File: src/rtl/mosby_pkg.sv
// Shared constants and types for the fetch unit and its prefetch queue.
package mosby_pkg;

    localparam int ADDR_W = 16;
    localparam int DATA_W = 8;
    localparam logic [DATA_W-1:0] NOP = 8'hEA;

    typedef enum logic {
        IDLE = 1'b0,
        BUSY = 1'b1
    } fetch_state_t;

    typedef struct packed {
        logic [DATA_W-1:0] data;
        logic [ADDR_W-1:0] addr;
    } fetch_entry_t;

    localparam int ENTRY_W = $bits(fetch_entry_t);

    // Fetch addresses wrap modulo 2^16.
    function automatic logic [ADDR_W-1:0] next_pc(input logic [ADDR_W-1:0] pc);
        return pc + ADDR_W'(1);
    endfunction

endpackage

File: src/rtl/fetch_fifo.sv
// Prefetch queue storage: DEPTH entries of WIDTH bits with head/tail pointers and occupancy.
module fetch_fifo #(
    parameter int DEPTH = 4,
    parameter int WIDTH = 24
) (
    input  logic                     clk_2,
    input  logic                     rst,
    input  logic                     clear,
    input  logic                     push,
    input  logic [WIDTH-1:0]         push_data,
    input  logic                     pop,
    output logic [WIDTH-1:0]         head,
    output logic [$clog2(DEPTH):0]   count
);

    localparam int AW = $clog2(DEPTH);
    localparam int CW = AW + 1;

    logic [WIDTH-1:0] store [DEPTH];
    logic [AW-1:0]    rd_ptr;
    logic [AW-1:0]    wr_ptr;

    // Pointers wrap naturally because DEPTH is a power of two.
    always_ff @(posedge clk_2) begin
        if (!rst || clear) begin
            rd_ptr <= '0;
            wr_ptr <= '0;
            count  <= '0;
        end else begin
            if (push) begin
                wr_ptr <= wr_ptr + AW'(1);
            end
            if (pop) begin
                rd_ptr <= rd_ptr + AW'(1);
            end
            count <= count + CW'(push) - CW'(pop);
        end
    end

    always_ff @(posedge clk_2) begin
        if (push) begin
            store[wr_ptr] <= push_data;
        end
    end

    assign head = store[rd_ptr];

endmodule

File: src/rtl/fetch_unit.sv
// Byte prefetcher: one outstanding memory read feeding a DEPTH-entry queue toward the decoder.
// Optional FETCH_BYPASS_EN forwards an ack straight to the decoder when the queue is empty.
module fetch_unit
    import mosby_pkg::*;
#(
    parameter int                DEPTH    = 4,
    parameter logic [ADDR_W-1:0] RESET_PC = 16'h0000
) (
    input  logic               clk_2,
    input  logic               rst,
    output logic               mem_rd,
    output logic [ADDR_W-1:0]  mem_addr,
    input  logic [DATA_W-1:0]  mem_data,
    input  logic               mem_ack,
    input  logic               flush,
    input  logic [ADDR_W-1:0]  flush_addr,
    output logic [DATA_W-1:0]  instruction,
    output logic               instr_valid,
    input  logic               instr_ready,
    output logic [ADDR_W-1:0]  instr_pc,
    output fetch_state_t       state
);

    localparam int CW = $clog2(DEPTH) + 1;

    logic [ADDR_W-1:0]  fpc;
    logic               discard;
    logic [CW-1:0]      count;
    logic [CW-1:0]      count_after;
    logic [ENTRY_W-1:0] head_raw;
    fetch_entry_t       head;
    fetch_entry_t       push_entry;
    logic               q_empty;
    logic               ack_live;
    logic               bypass;
    logic               push;
    logic               pop;
    logic               can_issue;

    assign head       = fetch_entry_t'(head_raw);
    assign push_entry = '{data: mem_data, addr: mem_addr};
    assign q_empty    = (count == '0);

    // An ack is only useful if it answers a live request that no flush has orphaned.
    assign ack_live = (state == BUSY) && mem_ack && !discard && !flush;

`ifdef FETCH_BYPASS_EN
    assign bypass = q_empty && ack_live;

    always_comb begin
        instr_valid = !q_empty || bypass;
        instruction = NOP;
        instr_pc    = fpc;
        if (!q_empty) begin
            instruction = head.data;
            instr_pc    = head.addr;
        end else if (bypass) begin
            instruction = mem_data;
            instr_pc    = mem_addr;
        end
    end
`else
    assign bypass = 1'b0;

    always_comb begin
        instr_valid = !q_empty;
        instruction = NOP;
        instr_pc    = fpc;
        if (!q_empty) begin
            instruction = head.data;
            instr_pc    = head.addr;
        end
    end
`endif

    // A bypassed byte that the decoder takes immediately never enters the queue.
    assign push = ack_live && !(bypass && instr_ready);
    assign pop  = !q_empty && instr_ready && !flush;

    assign count_after = count + CW'(push) - CW'(pop);
    assign can_issue   = (count_after < CW'(DEPTH));

    fetch_fifo #(
        .DEPTH (DEPTH),
        .WIDTH (ENTRY_W)
    ) u_fifo (
        .clk_2     (clk_2),
        .rst       (rst),
        .clear     (flush),
        .push      (push),
        .push_data (push_entry),
        .pop       (pop),
        .head      (head_raw),
        .count     (count)
    );

    always_ff @(posedge clk_2) begin
        if (!rst) begin
            state    <= IDLE;
            mem_rd   <= 1'b0;
            mem_addr <= RESET_PC;
            fpc      <= RESET_PC;
            discard  <= 1'b0;
        end else if (flush) begin
            fpc <= flush_addr;
            // The bus cannot be cancelled: wait out the old request and drop its data.
            if (state == BUSY && !mem_ack) begin
                discard <= 1'b1;
            end else begin
                state   <= IDLE;
                mem_rd  <= 1'b0;
                discard <= 1'b0;
            end
        end else if (state == IDLE || mem_ack) begin
            discard <= 1'b0;
            if (can_issue) begin
                state    <= BUSY;
                mem_rd   <= 1'b1;
                mem_addr <= fpc;
                fpc      <= next_pc(fpc);
            end else begin
                state  <= IDLE;
                mem_rd <= 1'b0;
            end
        end
    end

endmodule
File: config.mk
export PLATFORM = ihp-sg13g2
export DESIGN_NAME = fetch_unit
export DESIGN_NICKNAME = d
export VERILOG_FILES = /design/src/rtl/mosby_pkg.sv /design/src/rtl/fetch_fifo.sv /design/src/rtl/fetch_unit.sv
export SDC_FILE = /design/constraint.sdc
export NUM_CORES = 1
export LEC_CHECK = 0
export BUFFER_PORTS_ARGS = -buffer_cell sg13g2_buf_4
export CELL_PAD_IN_SITES_DETAIL_PLACEMENT = 0
export CELL_PAD_IN_SITES_GLOBAL_PLACEMENT = 1
export CORE_MARGIN = 20
export CORE_UTILIZATION = 50
export CTS_CLUSTER_SIZE = 6
export DETAILED_ROUTE_END_ITERATION = 8
export PLACE_DENSITY_LB_ADDON = 0.08
export SETUP_SLACK_MARGIN = 0.3
export SLEW_MARGIN = 20
export SYNTH_ARGS = -nofsm -noshare
export SYNTH_HDL_FRONTEND = slang
export SYNTH_SLANG_ARGS = --single-unit
File: constraint.sdc
create_clock -name clk_2 -period 1.86 [get_ports clk_2]
set_clock_uncertainty 0.2 [all_clocks]
set_input_delay 0.372 -clock clk_2 [delete_from_list [all_inputs] [get_ports clk_2]]
set_output_delay 0.372 -clock clk_2 [all_outputs]
set_load 0.02 [all_outputs]
# Yosys cells after proc, flatten, opt, wreduce, memory -nomap -nowiden
# Memories as Yosys holds them, arrays and structs flattened. A register that Yosys moved wholly into a read port is not among the register bits.
# Cells that the tools add are included.
[op_classes]
add_sub_neg = 5
magnitude_cmp = 1
eq_ne = 1
n_mux = 16
n_bitwise = 2
n_reduce_logical = 19
[op_table]
columns = ["cell", "n"]
rows = [
  ["$mux W16", 4],
  ["$add A16 B1 Y16 const B", 1],
  ["$mux W1", 9],
  ["$mux W8", 1],
  ["$logic_and A1 B1 Y1", 6],
  ["$logic_not A1 Y1", 5],
  ["$add A2 B1 Y2 const B", 2],
  ["$mux W2", 2],
  ["$reduce_and A2 Y1", 2],
  ["$reduce_bool A2 Y1", 2],
  ["$add A3 B1 Y3", 1],
  ["$logic_not A3 Y1", 1],
  ["$lt A3 B3 Y1 const B", 1],
  ["$reduce_and A3 Y1", 1],
  ["$sub A3 B1 Y3", 1],
  ["$logic_or A1 B1 Y1", 2],
  ["$ne A2 B2 Y1 const B", 1],
  ["$not A1 Y1", 2],
]
[totals]
register_bits = 41
ram_bits = 96
output_inout_bits = 43
word_cells = 52
mem_count = 1
[mem_list]
columns = ["name", "words", "width", "read_ports", "rd_ports_with_merged_regs", "wr", "line", "text"]
rows = [
  ["u_fifo.store", 4, 24, 1, 1, 1, "fetch_fifo.sv:19", "logic [WIDTH-1:0] store [DEPTH];"],
]

# Longest topological paths before layout
# Gate-level depths: netlist of run 1.
[depth]
ltp_word = 9
mapped_depth = 9
mapped_depth_nobuf = 6

# Modules after synthesis
# A second synthesis of run 1 with hierarchy kept.
[hier_totals]
cells_unflattened = 504
area_unflattened_um2 = 12004.0
[modules_own_cells]
columns = ["module", "instances", "cells_per_inst", "area_each_um2", "seq_area_each_um2"]
rows = [
  ["fetch_fifo", 1, 275, 8371.6, 5143.8],
  ["fetch_unit", 1, 229, 3632.4, 1665.6],
]

# Worst setup path before layout of run 1
# No wires, ideal clock.
[synth_path]
kind = "register to output"
from = "register (tool-made name)"
to = "output instr_pc[10]"
arrival_ps = 1196
required_time_ps = 1288
path_slack_ps = 92
stages_incl_launch_ff = 5
path_buffers = 2
path_cell_list = "dfrbpq_1 > buf_1 > buf_1 > mux4_1 > mux2_1"
[synth_rtl]
columns = ["element", "line", "text"]
rows = [
  ["to (decl)", "fetch_unit.sv:20", "output logic [ADDR_W-1:0] instr_pc,"],
]

==> impl_metrics.json, run 1 <==
{
  "outcome": "complete, but fails checks",
  "violations": "fanout limit",
  "overflow": 0,
  "r2r_end": "mem_addr[9]$_SDFFE_PN0P_",
  "critPathTopFamily": "buffers and inverters",
  "yosysTopAreaCellShare_pct": 55.5,
  "place.gp.congestion": 0.526,
  "crit_type": "reg2out",
  "yosysUniqueCellTypes": 37,
  "taps": 0,
  "cts-root-buf": "buf_8",
  "cts-buffers-inserted": 49,
  "rrSetupSlack_ns": 0.22,
  "nNetsFinal": 900,
  "min_path_cells": 3,
  "insertion_delay_ns": 0.37,
  "h-tree-depth": 5,
  "rsz0062_at_grt": "true",
  "dp.cells": 754,
  "grt_pass1_vias": 5259,
  "cellPowerDensity_nw_per_um2": 480,
  "ys_dominant_reg_cell": "dfrbpq_1",
  "routed_wl_mm": 23.8,
  "fin_tns_setup_ns": 0,
  "grt_pass1_wl_mm": 36.2,
  "drt-vias-per-instance": 5.61,
  "die-area_um2": 38700,
  "worstPathMaxFanout": 8,
  "maxSlewHeadroom_pct": 88.4,
  "stdcell_count": 880,
  "worstPathArrival_ns": 1.25,
  "p_total_mw": 8.44,
  "netlist_instances": 529,
  "cts.clk_slew.worst_paths_ns": 0.03,
  "setup-violations-final": 0,
  "antenna_found_initial": 0,
  "cts_tree": "built",
  "min_from": "flush_addr[10]",
  "via_count": 4934,
  "drv_fanout": 1,
  "cp_num_buf_inv": 4,
  "fillers": 944,
  "max_cap_viol_count": 0,
  "fin_hold_ws_ns": 0.0207,
  "synth_common_cells": "dfrbpq_1 (139), mux2_1 (111), a21oi_1 (32)",
  "synth_seq_area_share_pct": 55.5,
  "core_um2": 23600,
  "grt_max_degree": 17,
  "yosysTopAreaCell": "dfrbpq_1",
  "post-synth-top-count-cell": "dfrbpq_1",
  "track_usage_pct": 8.16,
  "ant_nets": 0,
  "critical-path-slowest-cell": "mux4_1",
  "first_pass_iters": 4,
  "dp_hpwl_mm": 16.9,
  "power_leakage_nw": 541,
  "required_ns": 1.29,
  "max_stage_delay_ns": 0.21,
  "crit_chain": "buf_16, buf_1, buf_8, mux4_1, mux2_1, buf_4",
  "syn_area_um2": 12300,
  "drive_above_1_share_pct": 26.0,
  "n_antenna_cell": 0,
  "io_buffer_count": 71,
  "cts.sinks": 139,
  "drc": 0,
  "synthTopCellsByArea": "dfrbpq_1 (56%), mux2_1 (16%), mux4_1 (7.5%)",
  "syn_avg_cell_area_um2": 23.2,
  "yosys_warnings": 1,
  "max_clock_freq_mhz": 550,
  "clockBufferDepth": 3,
  "utilization_pct": 74.6,
  "r2r_start": "u_fifo.count[0]$_SDFF_PP0_",
  "ys_ff_latch": 139,
  "hold_path_class": "in2reg",
  "slew_violations": 0,
  "worstRegToRegCells": 11,
  "tightest_slew_ns": 0.290,
  "end_kind": "output pin",
  "hold_end": "fpc[10]$_SDFFE_PN0P_",
  "die_h_um": 197,
  "ios": 72,
  "drt_iter0_drc": 219,
  "peakVddDrop_uv": 7460,
  "fp.dieW_um": 197,
  "timing.final.crit_share_pct": 97.7,
  "hold_violations": 0,
  "wl_per_cell_um": 27.1,
  "period_needed_ns": 1.82,
  "area_growth_pct": 43.4,
  "rows": 40,
  "floorplan.initialDensity_pct": 52.0,
  "worstSetupStartpointType": "flip-flop"
}
tightest hold or removal path, stage by stage:
cell and delay [ns]:
buf_4 0.06, nand3_1 0.04, nand3_1 0.08
routing by layer:
metal / global-route usage (%) / wire (um)
Metal5: 0 / 5
Metal4: 0 / 354
Metal2: 20.8 / 13500
Metal3: 12.8 / 9970
how the worst max path moves through the flow:
stage / start / cells past startpoint / endpoint
after floorplan: flush / 8 / fpc[9]$_SDFFE_PN0P_
after global placement: instr_ready / 9 / mem_addr[5]$_SDFFE_PN0P_
after detailed placement: flush / 8 / u_fifo.store[2][10]$_DFFE_PP_
after CTS: flip-flop / 5 / instr_pc[7]
after global routing: flip-flop / 6 / instr_pc[15]
final: flip-flop / 6 / instr_pc[15]
layout make-up:
class	count	area (um2)	area share, %
multi-input cells	334	5020	28.5
tie cells	139	1010	5.74
flip-flops and latches	139	6820	38.8
clock buffers	49	1500	8.55
repair buffers	198	3100	17.6
clock inverters	11	59.9	0.340
inverters	10	76.2	0.433
cells in the final DEF (no fill, tap or decap), types with 8 or more instances in the layout:
cell           Yosys  routed
a21oi_1           32      23
a21oi_2            2      11
buf_1             26      47
buf_16             2      24
buf_2              9      20
buf_4              4      63
buf_8              4      77
dfrbpq_1         139     132
dlygate4sd3_1      0      16
inv_1              8      17
mux2_1           111     111
mux4_1            24      24
nand2_1           24      17
nand2_2            1       8
nand2b_1          20      20
nand3_1           21      21
nor2_1            11      11
o21ai_1           16      16
tiehi              1     139
xnor2_1           10      10
power by group:
group | internal [mW] | switching, mW | total [mW]
combinational | 0.302 | 0.207 | 0.509
clock | 2.56 | 1.09 | 3.66
sequential | 4.21 | 0.0665 | 4.27
total | 7.07 | 1.37 | 8.44
logic make-up after synthesis:
group	Yosys count	synth area share (%)
multiplexers	136	24.0
buffers and inverters	55	4.69
AO/OA/AOI/OAI	58	4.67
XOR/XNOR	13	1.54
flip-flops	139	55.5
AND/OR/NAND/NOR	127	9.47
other	1	0.0592
sequential cells by signal, summed over array words and instances, names as in the netlist, named ones only:
name,flops
discard,1
fpc,16
mem_addr,16
state,1
u_fifo.count,3
u_fifo.rd_ptr,2
u_fifo.store,96
u_fifo.wr_ptr,2
per-stage QoR:
| stage | area, um2 | setup WS, ns |
|---|---|---|
| global placement | 14400 | 0.0382 |
| global route | 17600 | -0.00706 |
| finish | 17600 | 0.0422 |
| CTS | 16700 | 0.0357 |
| floorplan | 13400 | 0.228 |
| detailed placement | 14400 | 0.0405 |
what timing repair did:
| item | 4_1_cts | 5_1_grt |
|---|---|---|
| endpoints found under the setup margin | 65 | 116 |
| resized for setup | 54 | 79 |
| pin swaps | 8 | 34 |
| setup buffers | 22 | 28 |
| endpoints found under the hold margin | 35 | 0 |
| hold buffers | 16 | 0 |
Note: power is estimated with default switching activity, not from simulation.
==> inputs of run 2 (changes only) <==
--- a/config.mk
+++ b/config.mk
@@ -9,8 +9,8 @@
 export CELL_PAD_IN_SITES_DETAIL_PLACEMENT = 0
 export CELL_PAD_IN_SITES_GLOBAL_PLACEMENT = 1
 export CORE_MARGIN = 20
-export CORE_UTILIZATION = 50
-export CTS_CLUSTER_SIZE = 6
+export CORE_UTILIZATION = 51
+export CTS_BUF_LIST = sg13g2_buf_4 sg13g2_buf_8
 export DETAILED_ROUTE_END_ITERATION = 8
 export PLACE_DENSITY_LB_ADDON = 0.08
 export SETUP_SLACK_MARGIN = 0.3
==> run 2 against run 1 <==
  * Power down 8.6%
  * Count of clock-buffer cells in the layout unchanged
  * Worst setup slack better by 0.078 ns
  * Sequential share of layout area up 2.2 points
  * Core utilization down 3.4 points
  * Sequential power about the same
  * Fmax up 4.5%
  * The flow still finishes with violations (fanout limit)
  * Routed wire length up 0.34%
  * Worst hold slack better by 0.050 ns
  * Cell area down 5.4%
  * Combinational power down 3%
  * Clock power down 19%
==> impl_metrics.json, run 2 (synthesis gave the netlist of run 1 again) <==
{
  "outcome": "complete, but fails checks",
  "violations": "fanout limit",
  "period_needed_ns": 1.74,
  "floorplan.initialDensity_pct": 52.5,
  "drt-vias-per-instance": 5.66,
  "fin_hold_ws_ns": 0.0710,
  "cts-buffers-inserted": 49,
  "reg_top3": "u_fifo.store: 96 flops, fpc: 16 flops, mem_addr: 16 flops",
  "fin_tns_setup_ns": 0,
  "clockBufferDepth": 3,
  "min_path_cells": 3,
  "first_pass_iters": 4,
  "stdcell_count": 850,
  "wl_metal2_mm": 13.7,
  "cellPowerDensity_nw_per_um2": 464,
  "max_cap_viol_count": 0,
  "place.gp.congestion": 0.549,
  "grt_max_degree": 17,
  "n_antenna_cell": 0,
  "setup-violations-final": 0,
  "min_from": "flush_addr[5]",
  "insertion_delay_ns": 0.31,
  "routed_wl_mm": 23.9,
  "dp_hpwl_mm": 17.3,
  "antenna_found_initial": 0,
  "h-tree-depth": 5,
  "worstPathMaxFanout": 8,
  "fillers": 1018,
  "r2r_start": "u_fifo.count[1]$_SDFF_PP0_",
  "route.metal3.wl_mm": 9.99,
  "drive_above_1_share_pct": 25.4,
  "track_usage_pct": 8.37,
  "hold_end": "fpc[5]$_SDFFE_PN0P_",
  "cts-root-buf": "buf_8",
  "cts_tree": "built",
  "critical-path-slowest-cell": "mux4_1",
  "area_growth_pct": 35.7,
  "rrSetupSlack_ns": 0.16,
  "seq_area_um2": 6820,
  "timing.final.crit_share_pct": 93.5,
  "worstRegToRegCells": 11,
  "wl_metal4_um": 254,
  "layout_common_cells": "tiehi (139), dfrbpq_1 (133), mux2_1 (110)",
  "grt_pass1_wl_mm": 36.4,
  "finalInstanceArea_um2": 16600,
  "p_total_mw": 7.72,
  "end_kind": "output pin",
  "hold_violations": 0,
  "r2r_end": "mem_addr[5]$_SDFFE_PN0P_",
  "ios": 72,
  "worst_slack_ns": 0.121,
  "rsz0062_at_grt": "true",
  "multi_input_area_um2": 5020,
  "worstSetupStartpointType": "flip-flop",
  "drt_iter0_drc": 303,
  "via_count": 4814,
  "die-area_um2": 38100,
  "crit_chain": "buf_8, mux4_1, mux2_1, buf_4",
  "placed_cell_area_um2": 14300,
  "io_buffer_count": 71,
  "slew_violations": 0,
  "post-place-ws_ns": -0.0648,
  "dp.cells": 751,
  "rows": 40,
  "hold_path_class": "in2reg",
  "overflow": 0,
  "utilization_pct": 71.2,
  "ant_nets": 0,
  "wl_per_cell_um": 28.1,
  "worstPathArrival_ns": 1.17,
  "max_stage_delay_ns": 0.25,
  "maxSlewHeadroom_pct": 89.7,
  "drc": 0,
  "grt_pass1_vias": 5153,
  "peakVddDrop_uv": 5790,
  "die_h_um": 195,
  "hold_buffers": 0,
  "tightest_slew_ns": 0.257,
  "fp.dieW_um": 195,
  "core_um2": 23400,
  "max_clock_freq_mhz": 575,
  "required_ns": 1.29,
  "nNetsFinal": 870,
  "taps": 0,
  "largest-register": "u_fifo.store",
  "cts.sinks": 139,
  "drv_fanout": 1,
  "power_leakage_nw": 558,
  "crit_type": "reg2out",
  "layout_commonest_cell": "tiehi",
  "cts.clk_slew.worst_paths_ns": 0.03,
  "largest_reg_flops": 96
}
[run 2: routing by layer]
metal	part of all wire [%]	vias to the layer above	GRT usage, %
Metal1	-	2538	-
Metal2	57	2210	21.6
Metal3	42	66	12.9
Metal4	1.1	0	0
Metal5	0	-	0
[run 2: repair_timing]
| action | CTS | global route |
|---|---|---|
| endpoints found under the setup margin | 53 | 125 |
| setup buffers | 21 | 18 |
| gates resized for setup | 49 | 50 |
| pin swaps | 9 | 36 |
[run 2: power breakdown]
part | switching (mW) | internal [mW]
clock network | 1.01 | 1.94
logic | 0.207 | 0.287
registers | 0.0662 | 4.21
total | 1.28 | 6.44
[run 2: worst max-delay path by stage]
| stage | startpoint | to | cells past startpoint |
|---|---|---|---|
| 2_1_floorplan | flush | fpc[9]$_SDFFE_PN0P_ | 8 |
| 3_3_place_gp | instr_ready | mem_addr[5]$_SDFFE_PN0P_ | 9 |
| 3_5_place_dp | instr_ready | mem_addr[9]$_SDFFE_PN0P_ | 10 |
| 4_1_cts | flip-flop | instr_pc[3] | 4 |
| 5_1_grt | flip-flop | instr_pc[3] | 4 |
| 6_report | flip-flop | instr_pc[3] | 4 |
[run 2: cell type report]
| class | count | share of cell area, % |
|---|---|---|
| Sequential cell | 139 | 41.0 |
| Clock buffer | 49 | 6.95 |
| Timing Repair Buffer | 168 | 15.1 |
| Tie cell | 139 | 6.06 |
| Clock inverter | 11 | 0.360 |
| Inverter | 10 | 0.404 |
| Multi-Input combinational cell | 334 | 30.1 |
[run 2: worst max-delay path, delay by kind of cell, from the launching register on]
family | cells | cell delay, ns
muxes | 2 | 0.40
DFF | 1 | 0.23
buffers and inverters | 2 | 0.23
==> inputs of run 3 (changes only) <==
--- a/config.mk
+++ b/config.mk
@@ -6,10 +6,12 @@
 export NUM_CORES = 1
 export LEC_CHECK = 0
 export BUFFER_PORTS_ARGS = -buffer_cell sg13g2_buf_4
+export CAP_MARGIN = 20
 export CELL_PAD_IN_SITES_DETAIL_PLACEMENT = 0
 export CELL_PAD_IN_SITES_GLOBAL_PLACEMENT = 1
+export CORE_ASPECT_RATIO = 1.1
 export CORE_MARGIN = 20
-export CORE_UTILIZATION = 51
+export CORE_UTILIZATION = 55
 export CTS_BUF_LIST = sg13g2_buf_4 sg13g2_buf_8
 export DETAILED_ROUTE_END_ITERATION = 8
 export PLACE_DENSITY_LB_ADDON = 0.08
==> constraint.sdc (replaced) <==
create_clock -name clk_2 -period 2.09 [get_ports clk_2]
set_clock_uncertainty 0.2 [all_clocks]
set_input_delay 0.418 -clock clk_2 [delete_from_list [all_inputs] [get_ports clk_2]]
set_output_delay 0.418 -clock clk_2 [all_outputs]
set_load 0.02 [all_outputs]
==> run 3 against run 2 <==
  * The run still ends with fanout limit unresolved
  * Combinational power down 22%
  * First-iteration DRC count down 7.9%
  * Register-to-register slack better by 0.26 ns
  * Sequential share of layout area up 1.9 points
  * Highest routed layer unchanged
  * Critical path depth up 1
  * Critical endpoint is now instr_pc[14]
  * Global-route usage up 0.16 points
==> impl_metrics.json, run 3 (synthesis gave the netlist of run 1 again) <==
{
  "place.gp.congestion": 0.533,
  "insertion_delay_ns": 0.30,
  "power_leakage_nw": 476,
  "end_kind": "output pin",
  "worstRegToRegCells": 9,
  "io_buffer_count": 71,
  "wl_metal4_um": 510,
  "crit_type": "reg2out",
  "cts.clk_slew.worst_paths_ns": 0.03,
  "top_layer_used": "Metal4",
  "taps": 0,
  "largest_reg_flops": 96,
  "die_h_um": 197,
  "wl_per_cell_um": 27.4,
  "core_um2": 21500,
  "setup-violations-final": 0,
  "p_sw_share_pct": 16.4,
  "fillers": 867,
  "antenna_found_initial": 0,
  "violations": "fanout limit",
  "largest-register": "u_fifo.store",
  "pwr-share-seq_pct": 56.0,
  "drt_iter0_drc": 279,
  "dp_hpwl_mm": 16.5,
  "fp.dieW_um": 182,
  "required_ns": 1.47,
  "min_path_cells": 3,
  "reg_top3": "u_fifo.store: 96 flops, fpc: 16 flops, mem_addr: 16 flops",
  "cellPowerDensity_nw_per_um2": 428,
  "layout_common_cells": "tiehi (139), dfrbpq_1 (134), mux2_1 (111)",
  "cts-buffers-inserted": 49,
  "drc": 0,
  "overflow": 0,
  "net-switching-power_mw": 1.11,
  "cts-root-buf": "buf_8",
  "fin_tns_setup_ns": 0,
  "first_pass_iters": 4,
  "clockBufferDepth": 3,
  "grt_pass1_wl_mm": 34.9,
  "routed_wl_mm": 22.6,
  "cts.sinks": 139,
  "rsz0062_at_grt": "true",
  "grt_pass1_vias": 5001,
  "rows": 40,
  "drt-vias-per-instance": 5.67,
  "ios": 72,
  "peakVddDrop_uv": 7390,
  "max_cap_viol_count": 0,
  "floorplan.initialDensity_pct": 57.1,
  "slew_violations": 0,
  "drv_fanout": 1,
  "nNetsFinal": 847,
  "worstPathArrival_ns": 1.20,
  "max_clock_freq_mhz": 549,
  "grt_max_degree": 17,
  "utilization_pct": 74.0,
  "area_growth_pct": 29.7,
  "period_needed_ns": 1.82,
  "drive_above_1_share_pct": 20.8,
  "route.metal3.wl_mm": 9.71,
  "via_count": 4692,
  "cts_tree": "built",
  "wl_metal2_mm": 12.4,
  "die-area_um2": 35900,
  "pwr-share-clk_pct": 38.4,
  "timing.final.crit_share_pct": 87.1,
  "hold_path_class": "in2reg",
  "outcome": "complete, but fails checks",
  "hold_violations": 0,
  "power.internal_mw": 5.69,
  "power_frac_comb_pct": 5.7,
  "layout_commonest_cell": "tiehi",
  "worstSetupStartpointType": "flip-flop",
  "maxSlewHeadroom_pct": 88.1,
  "track_usage_pct": 8.53,
  "tightest_slew_ns": 0.298,
  "h-tree-depth": 5,
  "n_antenna_cell": 0,
  "worstPathMaxFanout": 7,
  "hold_buffers": 0,
  "ant_nets": 0
}
==> run 3: cell types whose count changed in the layout (fill, tap and decap cells not counted), moves of 2 or more <==
cell	change
a21oi_2	-9
nor3_2	-5
buf_16	-7
buf_8	-8
buf_4	-5
buf_1	-5
nand2_1	+6
nand2_2	-6
nor3_1	+5
buf_2	+2
a21oi_1	+9
==> run 3: metrics by stage <==
step / power, mW / worst slack, ns / instances / hold WS, ns / instance area, um2
detailed placement: 4.20 / 0.141 / 746 / 0.111 / 14300
floorplan: 4.07 / 0.361 / 667 / 0.0907 / 13300
global route: 6.99 / 0.192 / 827 / 0.0771 / 15900
global placement: 4.19 / 0.119 / 746 / 0.108 / 14300
finish: 6.80 / 0.269 / 827 / 0.103 / 15900
CTS: 6.81 / 0.241 / 816 / 0.0901 / 15700
==> run 3: final timing paths <==
kind,endpoint,slack (ns),startpoint
setup reg to reg,fpc[9]$_SDFFE_PN0P_,0.42,u_fifo.count[0]$_SDFF_PP0_
hold reg to reg,u_fifo.store[1][12]$_DFFE_PP_,0.12,u_fifo.store[1][12]$_DFFE_PP_
hold / removal,fpc[3]$_SDFFE_PN0P_,0.10,flush_addr[3]
setup / recovery,instr_pc[14],0.27,flip-flop
==> run 3: repair_timing <==
action	CTS	global route
setup endpoints to repair	25	41
pin swaps	1	4
setup buffers	10	11
resized for setup	26	18
==> run 3: power by group through the flow <==
| stage | Combinational [mW] | Sequential (mW) | Clock [mW] |
|---|---|---|---|
| global placement | 0.364 | 3.83 | 0 |
| finish | 0.385 | 3.81 | 2.61 |
| floorplan | 0.255 | 3.81 | 0 |
| global route | 0.418 | 3.82 | 2.76 |
| CTS | 0.376 | 3.81 | 2.63 |
| detailed placement | 0.368 | 3.84 | 0 |
==> run 3: routing by layer <==
metal	up-vias	track usage, %
Metal5	-	0
Metal3	71	13.3
Metal1	2486	-
Metal4	0	0
Metal2	2135	21.7
==> run 3: area by class of cell <==
cell class	count	area, um2	area share (%)
clock buffers	49	1160	7.27
clock inverters	11	59.9	0.376
inverters	10	61.7	0.388
multi-input cells	334	4890	30.7
flip-flops and latches	139	6820	42.9
tie cells	139	1010	6.34
repair buffers	145	1910	12.0
==> run 3: critical path, stage by stage, from the launching register on <==
cell and delay (ns):
dfrbpq_2 0.27, buf_1 0.13, buf_8 0.08, mux4_1 0.21, mux2_1 0.12, buf_4 0.09
